[src/rtl/onehot_pulse_decoder.sv]
// -----------------------------------------------------------------------------
// onehot_pulse_decoder
//
// Purpose:
//   Accepts one W-bit index per valid/ready handshake. It drives the matching
//   bit of a one-hot N-bit output high for HOLD cycles, then strobes done in the
//   last driven cycle. The block sits downstream of the 4-input priority
//   encoder and re-creates timed per-channel strobes, for example LED or
//   actuator enables.
//
// Handshake:
//   A transfer happens on a rising edge where valid && ready.
//   - ready is combinational from state and reset only; it never looks at valid.
//   - code is captured only at the transfer edge.
//   - The source holds valid until it sees ready.
//   - Changes on code or valid while ready is low are ignored.
//
// Optional feature (macro DEC_GAP_EN):
//   When DEC_GAP_EN is defined, GAP_CYCLES idle cycles (y=0, busy=1, ready=0)
//   follow each pulse before the block returns to IDLE. This guarantees a low
//   gap between consecutive strobes, even on the same line. When the macro is
//   undefined, no GAP logic is built and GAP_CYCLES is ignored.
//
// Parameters:
//   W          code width (>= 1)
//   N          one-hot width, 2**W (derived; do not override)
//   HOLD       cycles the decoded line stays high (1..255)
//   GAP_CYCLES idle cycles after each pulse, DEC_GAP_EN only (1..255)
//
// Ports:
//   clk       in   system clock, rising edge
//   reset     in   synchronous active-high reset
//   code      in   [W-1:0] index to decode
//   valid     in   code is meaningful
//   ready     out  decoder can accept a code this cycle
//   y         out  [N-1:0] registered one-hot output, zero when not driving
//   busy      out  pulse (or gap) in progress
//   done      out  one-cycle strobe in the last driven cycle of a pulse
//   state_dbg out  [1:0] current FSM state (0=IDLE, 1=DRIVE, 2=GAP)
// -----------------------------------------------------------------------------
module onehot_pulse_decoder #(
  parameter int W          = 2,
  parameter int N          = 2**W,
  parameter int HOLD       = 4,
  parameter int GAP_CYCLES = 2
) (
  input  logic         clk,
  input  logic         reset,
  input  logic [W-1:0] code,
  input  logic         valid,
  output logic         ready,
  output logic [N-1:0] y,
  output logic         busy,
  output logic         done,
  output logic [1:0]   state_dbg
);

  typedef enum logic [1:0] {
    IDLE  = 2'd0,
    DRIVE = 2'd1,
    GAP   = 2'd2
  } state_t;

  localparam logic [7:0]   HOLD_LOAD = 8'(HOLD - 1);
  localparam logic [N-1:0] ONE       = {{(N-1){1'b0}}, 1'b1};

  state_t     state;
  state_t     state_next;
  logic [7:0] hold_cnt;
  logic       transfer;
  logic       drive_last;

  assign transfer   = valid && ready;
  assign drive_last = (state == DRIVE) && (hold_cnt == 8'd0);

  // State register, hold counter and the registered one-hot output.
  always_ff @(posedge clk) begin
    if (reset) begin
      state    <= IDLE;
      hold_cnt <= 8'd0;
      y        <= '0;
    end else begin
      state <= state_next;
      if (transfer) begin
        hold_cnt <= HOLD_LOAD;
        y        <= ONE << code;
      end else begin
        // The counter stops at zero; it is reloaded only on a transfer.
        if ((state == DRIVE) && (hold_cnt != 8'd0)) begin
          hold_cnt <= hold_cnt - 8'd1;
        end
        if (drive_last) begin
          y <= '0;
        end
      end
    end
  end

`ifdef DEC_GAP_EN
  localparam logic [7:0] GAP_LOAD = 8'(GAP_CYCLES - 1);

  logic [7:0] gap_cnt;

  // The gap counter is loaded as DRIVE ends and counts GAP_CYCLES cycles.
  always_ff @(posedge clk) begin
    if (reset) begin
      gap_cnt <= 8'd0;
    end else if (drive_last) begin
      gap_cnt <= GAP_LOAD;
    end else if ((state == GAP) && (gap_cnt != 8'd0)) begin
      gap_cnt <= gap_cnt - 8'd1;
    end
  end
`endif

  // Next-state logic.
  always_comb begin
    state_next = state;
    case (state)
      IDLE: begin
        if (transfer) begin
          state_next = DRIVE;
        end
      end
      DRIVE: begin
        if (hold_cnt == 8'd0) begin
`ifdef DEC_GAP_EN
          state_next = GAP;
`else
          state_next = IDLE;
`endif
        end
      end
`ifdef DEC_GAP_EN
      GAP: begin
        if (gap_cnt == 8'd0) begin
          state_next = IDLE;
        end
      end
`endif
      default: state_next = IDLE;
    endcase
  end

  // Outputs decoded from state.
  always_comb begin
    ready     = (state == IDLE) && !reset;
    busy      = (state != IDLE);
    done      = drive_last;
    state_dbg = state;
  end

endmodule

[config.mk]
export PLATFORM = ihp-sg13g2
export DESIGN_NAME = onehot_pulse_decoder
export DESIGN_NICKNAME = d
export VERILOG_FILES = /design/src/rtl/onehot_pulse_decoder.sv
export SDC_FILE = /design/constraint.sdc
export NUM_CORES = 1
export LEC_CHECK = 0
export ABC_AREA = 1
export BUFFER_PORTS_ARGS = -buffer_cell sg13g2_buf_2
export CAP_MARGIN = 40
export CORE_AREA = 22 22 85 88
export CTS_CLUSTER_DIAMETER = 50
export DETAILED_ROUTE_END_ITERATION = 6
export DIE_AREA = 0 0 107 110
export HOLD_SLACK_MARGIN = 0.15
export SYNTH_ARGS = -nofsm -noshare
export SYNTH_HDL_FRONTEND = slang
export SYNTH_SLANG_ARGS = --single-unit
[constraint.sdc]
create_clock -name clk -period 1.5 [get_ports clk]
set_input_delay 0.15 -clock clk [delete_from_list [all_inputs] [get_ports clk]]
set_output_delay 0.15 -clock clk [all_outputs]
set_load 0.01 [all_outputs]
# == Yosys cells after proc, flatten, opt, wreduce, memory -nomap -nowiden ==
# Index checks and enable logic that the tools add are counted.
# classes
add_sub_neg,1
eq_ne,3
shifts,1
muxes,7
reduce_logical,13
# op_table
op,n
$logic_not 8->1,1
$mux 2,4
$mux 4,2
$reduce_bool 8->1,1
$sub 8x1->8 const B,1
$reduce_bool 2->1,3
$logic_and 1x1->1,4
$pmux 2 s2,1
$shl 1x2->4 const A,1
$eq 2x1->1 const B,1
$logic_not 2->1,1
$ne 2x1->1 const B,1
$ne 2x2->1 const B,1
$reduce_and 2->1,1
$reduce_or 2->1,1
$logic_not 1->1,1
# word_totals
register_bits,14
inputBits,5
output_inout_bits,9
elab_cells,29

# == Logic depth before layout (Yosys ltp) ==
# Gate-level depths: netlist of run 1.
# depth
word_depth,5
mapped_depth,8
ltp_nobuf,8

# == Worst setup path before layout of run 1 ==
# OpenSTA, ideal clock, no wires.
# synth_timing
path_kind,flip-flop to flip-flop
from,"reg state[0], in the netlist state_dbg[0]"
to,reg hold_cnt[7]
arrival_ns,0.774
required_ns,1.369
path_slack_ns,0.595
path_stages_with_launch,6
path_buffers,1
synth_period_minus_slack_ns,0.905
path_cell_list,dfrbpq_1 -> nor2_1 -> nand2_1 -> buf_2 -> nand2b_1 -> nor3_1
# synth_between
elab_chain_len,4
# synth_rtl
element,line_no,rtl
from (decl),67,state_t state;
from (signal assigned),83,state <= state_next;
$logic_not 2->1,147,ready = (state == IDLE) && !reset;
$logic_and 1x1->1,147,
named net ready,51,"output logic ready,"
$logic_and 1x1->1,73,assign transfer = valid && ready;
$reduce_or 2->1 (no line),n/a,
to (signal assigned),90,hold_cnt <= hold_cnt - 8'd1;
to (decl),69,logic [7:0] hold_cnt;
# The timed path passes the listed nets, and every way through them passes these cells.
# A chain may end at the register's enable or synchronous reset.

# == Worst setup path in the final report of run 1 ==
# layout_timing
from,reg hold_cnt[1]
to,out done
# layout_between
elab_chain_len,2
# layout_rtl
element,line_no,rtl
$logic_not 8->1,74,assign drive_last = (state == DRIVE) && (hold_cnt == 8'd0);
$logic_and 1x1->1,74,
to (decl),54,"output logic done,"
# No other way between the ends.

==> impl_metrics.tcl, run 1 <==
set metrics [dict create \
    status "finished clean" \
    cts_buffer_depth 2 \
    fmax_ghz 0.831 \
    internal_power_w 0.000598 \
    start_kind "flop" \
    tightestPinTransition_ns 0.196 \
    dr_total_vias 599 \
    drive_gt1_share_pct 18.1 \
    grt_util_all_layers_pct 2.87 \
    rows 17 \
    crit_slowest_cell "dfrbpq_1" \
    gp_congestion 0.480 \
    cts_buffers 3 \
    via_per_inst 5.16 \
    p_total_w 0.000786 \
    ir_worst_vdd_v 0.00557 \
    syn_to_final_growth_pct 18.1 \
    synthesis.area_um2 1250 \
    nets 122 \
    hold_viol 0 \
    comb_power_share_pct 20.6 \
    timing.setup.tns_ns 0 \
    period_needed_ns 1.20 \
    crit_family "simple AND/OR/NAND/NOR gates" \
    yosys_warnings 1 \
    dr.pass1.iters 4 \
    ant_nets 0 \
    p_seq_share_pct 64.9 \
    ys_seq_area_share_pct 50.9 \
    ctsResizeCount 0 \
    worst_ep_arrival_time_ns 1.05 \
    grt_max_degree 9 \
    syn_area_per_cell_um2 14.2 \
    grt_antenna_before_repair 0 \
    grt_pass1_wl_um 3640 \
    hold_path_class "input pin to flop" \
    synthCells 88 \
    die_x_um 107 \
    crit_chain "nor2_2 -> nand2_2 -> nor2b_2 -> nand3_1 -> inv_1 -> buf_2" \
    hpwl_um 1780 \
    path_max_fanout 5 \
    metal4_length_um 20 \
    p_clk_share_pct 14.6 \
    metal2_length_um 1210 \
    antenna_cells 0 \
    max_stage_delay_ns 0.22 \
    synth-seq-cells 13 \
    drc 0 \
    netSwitchingPower_w 0.000187 \
    post-cts-setup-buffers 0 \
    io_buffers 12 \
    wl_per_cell_um 18.6 \
    grt-ovfl-total 0 \
    metal3_length_um 927 \
    start_util_pct 31.0 \
    drv_fanout 0 \
    grt_setup_unrepaired "false" \
    cts_root_buffer "buf_2" \
    setup.worst_path.end_class "output pin" \
    top_layer "Metal4" \
    grt_pass1_vias 641 \
    period_share_pct 80.2 \
    clkSinkCount 13 \
    io_pins 14 \
    core_area_um2 4040 \
    setup_violations 0 \
    drtIter0Drc 37 \
    cp.required_ns 1.35 \
    slew_viol_final 0 \
    path_class "flop to output pin" \
    dieArea_um2 11800 \
    insertion_delay_ns 0.18 \
    drv_cap 0 \
    switching_share_pct 23.8 \
    cts_tree "done" \
    holdBufCountCts 0 \
    powerDensity_nw_per_um2 531 \
    h-tree-depth 1 \
    dieHeight_um 110 \
    clk_pin_slew_ns 0.08 \
    skew_ns 0.00269 \
    tap_cells 0 \
    max-slew-margin-rel_pct 92.2 \
    fill_cells 272 \
    p_leak_nw 163 \
    drt_wl_total_um 2150 \
    synthDistinctLibCells 19 \
    crit_buf_inv 2 \
]
-- cell usage after synthesis, drive strengths merged --
master   n  area (µm²)
o21ai    3        27.2
inv     11        59.9
nand3   11        99.8
nand2b   1        9.07
dfrbpq  13         637
nor2b    2        21.8
xnor2    1        14.5
nor2    11        83.5
nand2   16         131
a21oi   12         109
buf      3        23.6
nand3b   1        12.7
tiehi    1        7.26
nor3     1        9.07
tielo    1        7.26
-- power by group through the flow --
stage,clock (W),sequential (W),combinational (W)
final,0.000115,0.000510,0.000162
after global routing,0.000133,0.000510,0.000184
after CTS,0.000118,0.000510,0.000162
after detailed placement,0,0.000520,0.000162
after global placement,0,0.000520,0.000157
after floorplan,0,0.000523,0.000112
-- layout by cell type (no fill, tap or decap) --
master / Yosys / final
nand3_1: 11 / 11
nand3b_1: 1 / 1
nand2b_1: 1 / 1
buf_2: 1 / 15
inv_1: 11 / 12
dfrbpq_1: 13 / 13
nor2_2: 1 / 1
nand2_2: 4 / 4
nor2b_1: 1 / 1
nand2_1: 12 / 12
buf_1: 2 / 3
tiehi: 1 / 13
nor2_1: 10 / 10
nor3_1: 1 / 1
tielo: 1 / 1
o21ai_1: 3 / 3
nor2b_2: 1 / 1
a21oi_1: 12 / 12
xnor2_1: 1 / 1
-- worst min-delay path: stages --
cell     delay, ns
buf_2         0.07
nand3_1       0.04
a21oi_1       0.05
-- worst paths after layout --
path,startpoint,endpoint,slack [ns],depth (start not counted)
max reg2reg,hold_cnt[1],y[2],0.51,6
max,hold_cnt[1],done,0.30,6
min reg2reg,hold_cnt[7],hold_cnt[7],0.30,2
min,code[0],y[1],0.17,3
-- through the flow --
stage / util, % / area [µm²] / setup WS (ns) / instances / hold WS [ns]
final: 36.6 / 1480 / 0.297 / 116 / 0.168
after global routing: 36.6 / 1480 / 0.165 / 116 / 0.154
after CTS: 36.6 / 1480 / 0.270 / 116 / 0.165
after detailed placement: 35.8 / 1450 / 0.496 / 112 / 0.281
after global placement: 35.8 / 1450 / 0.515 / 112 / 0.279
after floorplan: - / 1340 / 0.595 / 100 / 0.203
-- logic make-up (layout without fill, tap and decap cells) --
| group | count (synthesis) | count (layout) | share of synthesized area [%] |
|---|---|---|---|
| and+or+nand+nor | 43 | 43 | 29.3 |
| AOI/OAI and AO/OA | 15 | 15 | 10.9 |
| buffers and inverters | 14 | 30 | 6.67 |
| DFF | 13 | 13 | 50.9 |
| other | 2 | 14 | 1.16 |
| xor gates and xnor gates | 1 | 1 | 1.16 |
-- layout make-up --
class / instances / area, µm² / share of cell area [%]
Timing Repair Buffer: 15 / 131 / 8.83
Tie cell: 14 / 102 / 6.87
Inverter: 11 / 59.9 / 4.05
Clock buffer: 3 / 27.2 / 1.84
Clock inverter: 1 / 5.44 / 0.368
Sequential cell: 13 / 637 / 43.1
Multi-Input combinational cell: 59 / 517 / 35.0
-- per-layer routing --
layer / track usage (%) / vias to the layer above
Metal5: 0 / -
Metal4: 0 / 0
Metal1: - / 334
Metal3: 4.62 / 4
Metal2: 7.11 / 261
-- state kept, by name, summed over array words and instances (netlist names) --
name / flops
hold_cnt: 8
state_dbg: 1
y: 4
No activity file was read; power rests on OpenSTA's default activity.
==> run 2: changes to the inputs <==
--- a/config.mk
+++ b/config.mk
@@ -5,7 +5,7 @@
 export SDC_FILE = /design/constraint.sdc
 export NUM_CORES = 1
 export LEC_CHECK = 0
-export ABC_AREA = 1
+export ABC_AREA = 0
 export BUFFER_PORTS_ARGS = -buffer_cell sg13g2_buf_2
 export CAP_MARGIN = 40
 export CORE_AREA = 22 22 85 88
==> constraint.sdc (replaced) <==
create_clock -name clk -period 1.1 [get_ports clk]
set_input_delay 0.11 -clock clk [delete_from_list [all_inputs] [get_ports clk]]
set_output_delay 0.11 -clock clk [all_outputs]
set_load 0.01 [all_outputs]
==> run 2 against run 1 <==
Sequential share of layout area shrank 1.1 points. Sequential power grew 32%. Largest power group unchanged. Worst hold slack gained 0.15 ns. Register-to-register slack lost 0.36 ns. Power grew 19%. Global-route usage shrank 0.12 points. Clock skew grew 0.0059 ns. Combinational power shrank 31%. Wire length shrank 2.6%. Synthesized cell count shrank 15%. Setup slack lost 0.23 ns. Area after synthesis grew 1.2%.
==> impl_metrics.tcl, run 2 <==
set metrics [dict create \
    synth_most_common_cell "dfrbpq_1" \
    start_kind "input pin" \
    grt_pass1_wl_um 3540 \
    grt_antenna_before_repair 0 \
    h-tree-depth 1 \
    p_leak_nw 159 \
    setup_violations 0 \
    synthCells 75 \
    metal2_length_um 1140 \
    internal_power_w 0.000768 \
    io_pins 14 \
    path_max_fanout 6 \
    grt_pass1_vias 596 \
    holdPathEnd "y[2]" \
    core_area_um2 4040 \
    wl_per_cell_um 20.2 \
    cts_tree "done" \
    hold_viol 0 \
    p_total_w 0.000937 \
    period_share_pct 94.1 \
    largest_register "hold_cnt" \
    dieArea_um2 11800 \
    rows 17 \
    drtIter0Drc 80 \
    holdWs_ns 0.314 \
    start_util_pct 31.3 \
    syn_to_final_growth_pct 20.6 \
    skew_ns 0.00858 \
    insertion_delay_ns 0.18 \
    cp.required_ns 1.15 \
    synthTopCellsByArea "dfrbpq_1 (50%), nor3_2 (5.2%), a21oi_1 (4.3%), o21ai_1 (4.3%), nand2_1 (4.0%)" \
    largest_reg_flops 8 \
    period_needed_ns 1.04 \
    fin_area_um2 1530 \
    rrSetupSlack_ns 0.15 \
    synth.largest_area_cell "dfrbpq_1" \
    grt_setup_unrepaired "false" \
    drv_cap 0 \
    multiInputGateArea_um2 562 \
    netSwitchingPower_w 0.000169 \
    powerDensity_nw_per_um2 614 \
    clk_pin_slew_ns 0.08 \
    dr.pass1.iters 4 \
    slew_viol_final 0 \
    fin_util_pct 37.8 \
    worstRegToRegCells 4 \
    synth-seq-cells 13 \
    dr_total_vias 547 \
    switching_share_pct 18.0 \
    max-slew-margin-rel_pct 90.0 \
    final_common_cell "buf_2" \
    ir_worst_vdd_v 0.00420 \
    io_buffers 12 \
    timing.setup.tns_ns 0 \
    comb_power_share_pct 11.9 \
    regArea_um2 640 \
    antenna_cells 0 \
    place_area_um2 1420 \
    syn_area_per_cell_um2 16.9 \
    metal4_length_um 21 \
    yosys.area.top_type_share_pct 50.3 \
    cts_buffers 3 \
    die_x_um 107 \
    drv_fanout 0 \
    drt_wl_total_um 2100 \
    ys_seq_area_share_pct 50.3 \
    tightestPinTransition_ns 0.251 \
    post-cts-setup-buffers 0 \
    status "finished clean" \
    path_class "input pin to flop" \
    nets 110 \
    p_seq_share_pct 71.6 \
    yosys_warnings 1 \
    hold_start "y[2]" \
    rr_endpoint "hold_cnt[1]" \
    p_clk_share_pct 16.5 \
    drc 0 \
    dieHeight_um 110 \
    grt_util_all_layers_pct 2.75 \
    fmax_ghz 0.966 \
    worst_ep_arrival_time_ns 1.08 \
    tap_cells 0 \
    via_per_inst 5.26 \
    cts_buffer_depth 2 \
    grt-ovfl-total 0 \
    final_cell_mix "buf_2 (15), tiehi (13), dfrbpq_1 (11)" \
    hold_path_class "flop to flop" \
    drive_gt1_share_pct 25.0 \
    synth_flop_cell "dfrbpq_1" \
    synthesis.area_um2 1270 \
    cts_root_buffer "buf_2" \
    hold-path-cell-count 2 \
    synthDistinctLibCells 28 \
    grt_max_degree 8 \
    hpwl_um 1650 \
    ant_nets 0 \
    fill_cells 280 \
    setup.worst_path.end_class "flop" \
    clkSinkCount 13 \
    gp_congestion 0.518 \
    yosys-top-cells-count "dfrbpq_1 (13), nand2_1 (7), a21oi_1 (6), nor2_1 (6), o21ai_1 (6)" \
    metal3_length_um 937 \
    reg2reg_from "hold_cnt[4]" \
]
[run 2: kinds of logic after synthesis]
| group | count (synthesis) | synth area share (%) |
|---|---|---|
| AO/OA/AOI/OAI | 14 | 10.6 |
| buffers and inverters | 6 | 4.30 |
| flip-flops | 13 | 50.3 |
| multiplexers | 1 | 1.43 |
| other | 2 | 1.15 |
| AND/OR/NAND/NOR | 39 | 32.2 |
[run 2: repair_timing]
item                                   4_1_cts  5_1_grt
setup endpoints to repair                    1        1
gates resized for setup                      1        2
endpoints found under the hold margin        4        0
hold buffers                                 4        0
[run 2: worst max-delay path by stage]
stage                             from           to  depth (start not counted)
after floorplan           state_dbg[0]         y[0]                          5
after global placement     hold_cnt[5]  hold_cnt[0]                          4
after detailed placement  state_dbg[0]         y[3]                          4
after CTS                  hold_cnt[5]         done                          3
after global routing      state_dbg[0]         done                          3
final                            valid  hold_cnt[6]                          6
[run 2: metal layers]
metal | up-vias | global-route usage [%] | part of all wire [%]
Metal3 | 4 | 4.71 | 45
Metal5 | - | 0 | 0
Metal2 | 232 | 6.45 | 54
Metal4 | 0 | 0 | 1.0
Metal1 | 311 | - | -
[run 2: area by class of cell]
| class | count | share of cell area [%] |
|---|---|---|
| sequential | 13 | 41.9 |
| multi-input combinational | 54 | 36.8 |
| timing repair buffer | 16 | 11.4 |
| tie | 14 | 6.65 |
| clock buffer | 3 | 1.78 |
| inverter | 3 | 1.07 |
| clock inverter | 1 | 0.356 |
[run 2: worst max-delay path, cell delays in order]
cell and delay (ns):
dlygate4sd3_1 0.36, buf_2 0.09, nor2b_1 0.09, nor2_1 0.21
nand3b_1 0.13, o21ai_1 0.09
[run 2: power by group through the flow]
| stage | combinational [W] | clock (W) | sequential, W |
|---|---|---|---|
| floorplan | 0.0000763 | 0 | 0.000682 |
| global route | 0.000125 | 0.000177 | 0.000670 |
| finish | 0.000112 | 0.000154 | 0.000671 |
| global placement | 0.000102 | 0 | 0.000682 |
| detailed placement | 0.000102 | 0 | 0.000683 |
| CTS | 0.000112 | 0.000164 | 0.000669 |
[run 2: per-stage QoR]
stage                     setup WS, ns  std cells
final                           0.0649        104
after global routing           0.00485        104
after CTS                       0.0400        104
after detailed placement         0.157         96
after global placement           0.201         96
after floorplan                  0.197         87
==> run 3: changes to the inputs <==
--- a/config.mk
+++ b/config.mk
@@ -6,6 +6,7 @@
 export NUM_CORES = 1
 export LEC_CHECK = 0
 export ABC_AREA = 0
+export ABC_CLOCK_PERIOD_IN_PS = 1100
 export BUFFER_PORTS_ARGS = -buffer_cell sg13g2_buf_2
 export CAP_MARGIN = 40
 export CORE_AREA = 22 22 85 88
@@ -13,6 +14,7 @@
 export DETAILED_ROUTE_END_ITERATION = 6
 export DIE_AREA = 0 0 107 110
 export HOLD_SLACK_MARGIN = 0.15
+export RECOVER_POWER = 25
 export SYNTH_ARGS = -nofsm -noshare
 export SYNTH_HDL_FRONTEND = slang
 export SYNTH_SLANG_ARGS = --single-unit
==> run 3 against run 2 <==
Worst hold slack better by 0.00076 ns. Setup slack is essentially flat. Critical path type unchanged. Non-clock buffer count unchanged. Cell area is 0.47% lower. Sequential cell count unchanged. Die area is the same. Largest power group unchanged. Global-route usage is the same. Via count is 0.37% lower. Largest cell class unchanged.
==> impl_metrics.tcl, run 3 (synthesis results as in run 2) <==
set metrics [dict create \
    status "finished clean" \
    hold_path_class "flop to flop" \
    drtIter0Drc 79 \
    powerDensity_nw_per_um2 616 \
    fmax_ghz 0.966 \
    worst_ep_arrival_time_ns 1.08 \
    dr.pass1.iters 3 \
    tightestPinTransition_ns 0.253 \
    fill_cells 282 \
    final_cell_mix "tiehi (13), buf_2 (11), dfrbpq_1 (11)" \
    slew_viol_final 0 \
    insertion_delay_ns 0.18 \
    grt_max_degree 8 \
    core_area_um2 4040 \
    dr_total_vias 545 \
    fin_area_um2 1520 \
    nets 110 \
    place_area_um2 1420 \
    tap_cells 0 \
    start_kind "input pin" \
    via_per_inst 5.24 \
    drive_gt1_share_pct 21.2 \
    p_leak_nw 159 \
    grt_pass1_wl_um 3540 \
    largest_register "hold_cnt" \
    hpwl_um 1650 \
    dieArea_um2 11800 \
    dieHeight_um 110 \
    clkSinkCount 13 \
    grt_antenna_before_repair 0 \
    cts_tree "done" \
    post-cts-setup-buffers 0 \
    drv_fanout 0 \
    max-slew-margin-rel_pct 89.9 \
    io_pins 14 \
    cp.required_ns 1.15 \
    path_max_fanout 6 \
    ant_nets 0 \
    period_share_pct 94.1 \
    grt_setup_unrepaired "false" \
    path_class "input pin to flop" \
    die_x_um 107 \
    grt_util_all_layers_pct 2.75 \
    drt_wl_total_um 2100 \
    drv_cap 0 \
    timing.setup.tns_ns 0 \
    drc 0 \
    setup.worst_path.end_class "flop" \
    cts_buffers 3 \
    ir_worst_vdd_v 0.00479 \
    clk_pin_slew_ns 0.08 \
    rows 17 \
    cts_root_buffer "buf_2" \
    antenna_cells 0 \
    hold_viol 0 \
    wl_per_cell_um 20.2 \
    gp_congestion 0.518 \
    start_util_pct 31.3 \
    grt-ovfl-total 0 \
    largest_reg_flops 8 \
    setup_violations 0 \
    grt_pass1_vias 596 \
    syn_to_final_growth_pct 20.1 \
    h-tree-depth 1 \
    final_common_cell "tiehi" \
    cts_buffer_depth 2 \
    skew_ns 0.00914 \
    period_needed_ns 1.04 \
    io_buffers 12 \
]
[run 3: cell types whose count changed in the layout (fill, tap and decap cells not counted)]
cell   before  now
buf_1       0    4
buf_2      15   11
[run 3: cell type report]
class / count / area (µm²) / share of cell area [%]
sequential: 13 / 640 / 42.1
multi-input combinational: 54 / 562 / 37.0
timing repair buffer: 16 / 167 / 11.0
tie: 14 / 102 / 6.68
clock buffer: 3 / 27.2 / 1.79
inverter: 3 / 16.3 / 1.07
clock inverter: 1 / 5.44 / 0.358
[run 3: routing by layer]
metal | vias up | wire [µm] | track usage [%]
Metal1 | 311 | - | -
Metal2 | 230 | 1130 | 6.45
Metal3 | 4 | 943 | 4.71
Metal4 | 0 | 21 | 0
Metal5 | - | 0 | 0
[run 3: report_power, final]
part | internal, W | total (W) | switching [W]
combinational | 0.0000525 | 0.000111 | 0.0000584
clock | 0.0000576 | 0.000155 | 0.0000972
sequential | 0.000657 | 0.000671 | 0.0000139
total | 0.000767 | 0.000937 | 0.000170
[run 3: critical path: stages]
cell and delay [ns]:
dlygate4sd3_1 0.36, buf_2 0.09, nor2b_1 0.09, nor2_1 0.21, nand3b_1 0.13, o21ai_1 0.09
[run 3: path summary, 6_finish.rpt]
check | cells past startpoint | to | slack (ns) | startpoint
worst max register to register | 4 | hold_cnt[1] | 0.15 | hold_cnt[4]
worst min-delay path | 2 | y[2] | 0.31 | y[2]
worst max-delay path | 6 | hold_cnt[6] | 0.06 | valid
worst min register to register | 2 | y[2] | 0.31 | y[2]
[run 3: metrics by stage]
step	power (W)	setup WS [ns]	utilization, %	instances	hold WS (ns)
after floorplan	0.000758	0.197	-	87	0.163
after global placement	0.000784	0.201	35.2	96	0.267
after detailed placement	0.000786	0.157	35.2	96	0.268
after CTS	0.000946	0.0400	37.7	104	0.317
after global routing	0.000971	0.00485	37.6	104	0.333
final	0.000937	0.0646	37.6	104	0.315
[run 3: repair_timing]
item,4_1_cts,5_1_grt
pin swaps,0,0
endpoints found under the hold margin,4,0
setup endpoints to repair,1,1
resized for setup,1,2
hold buffers,4,0
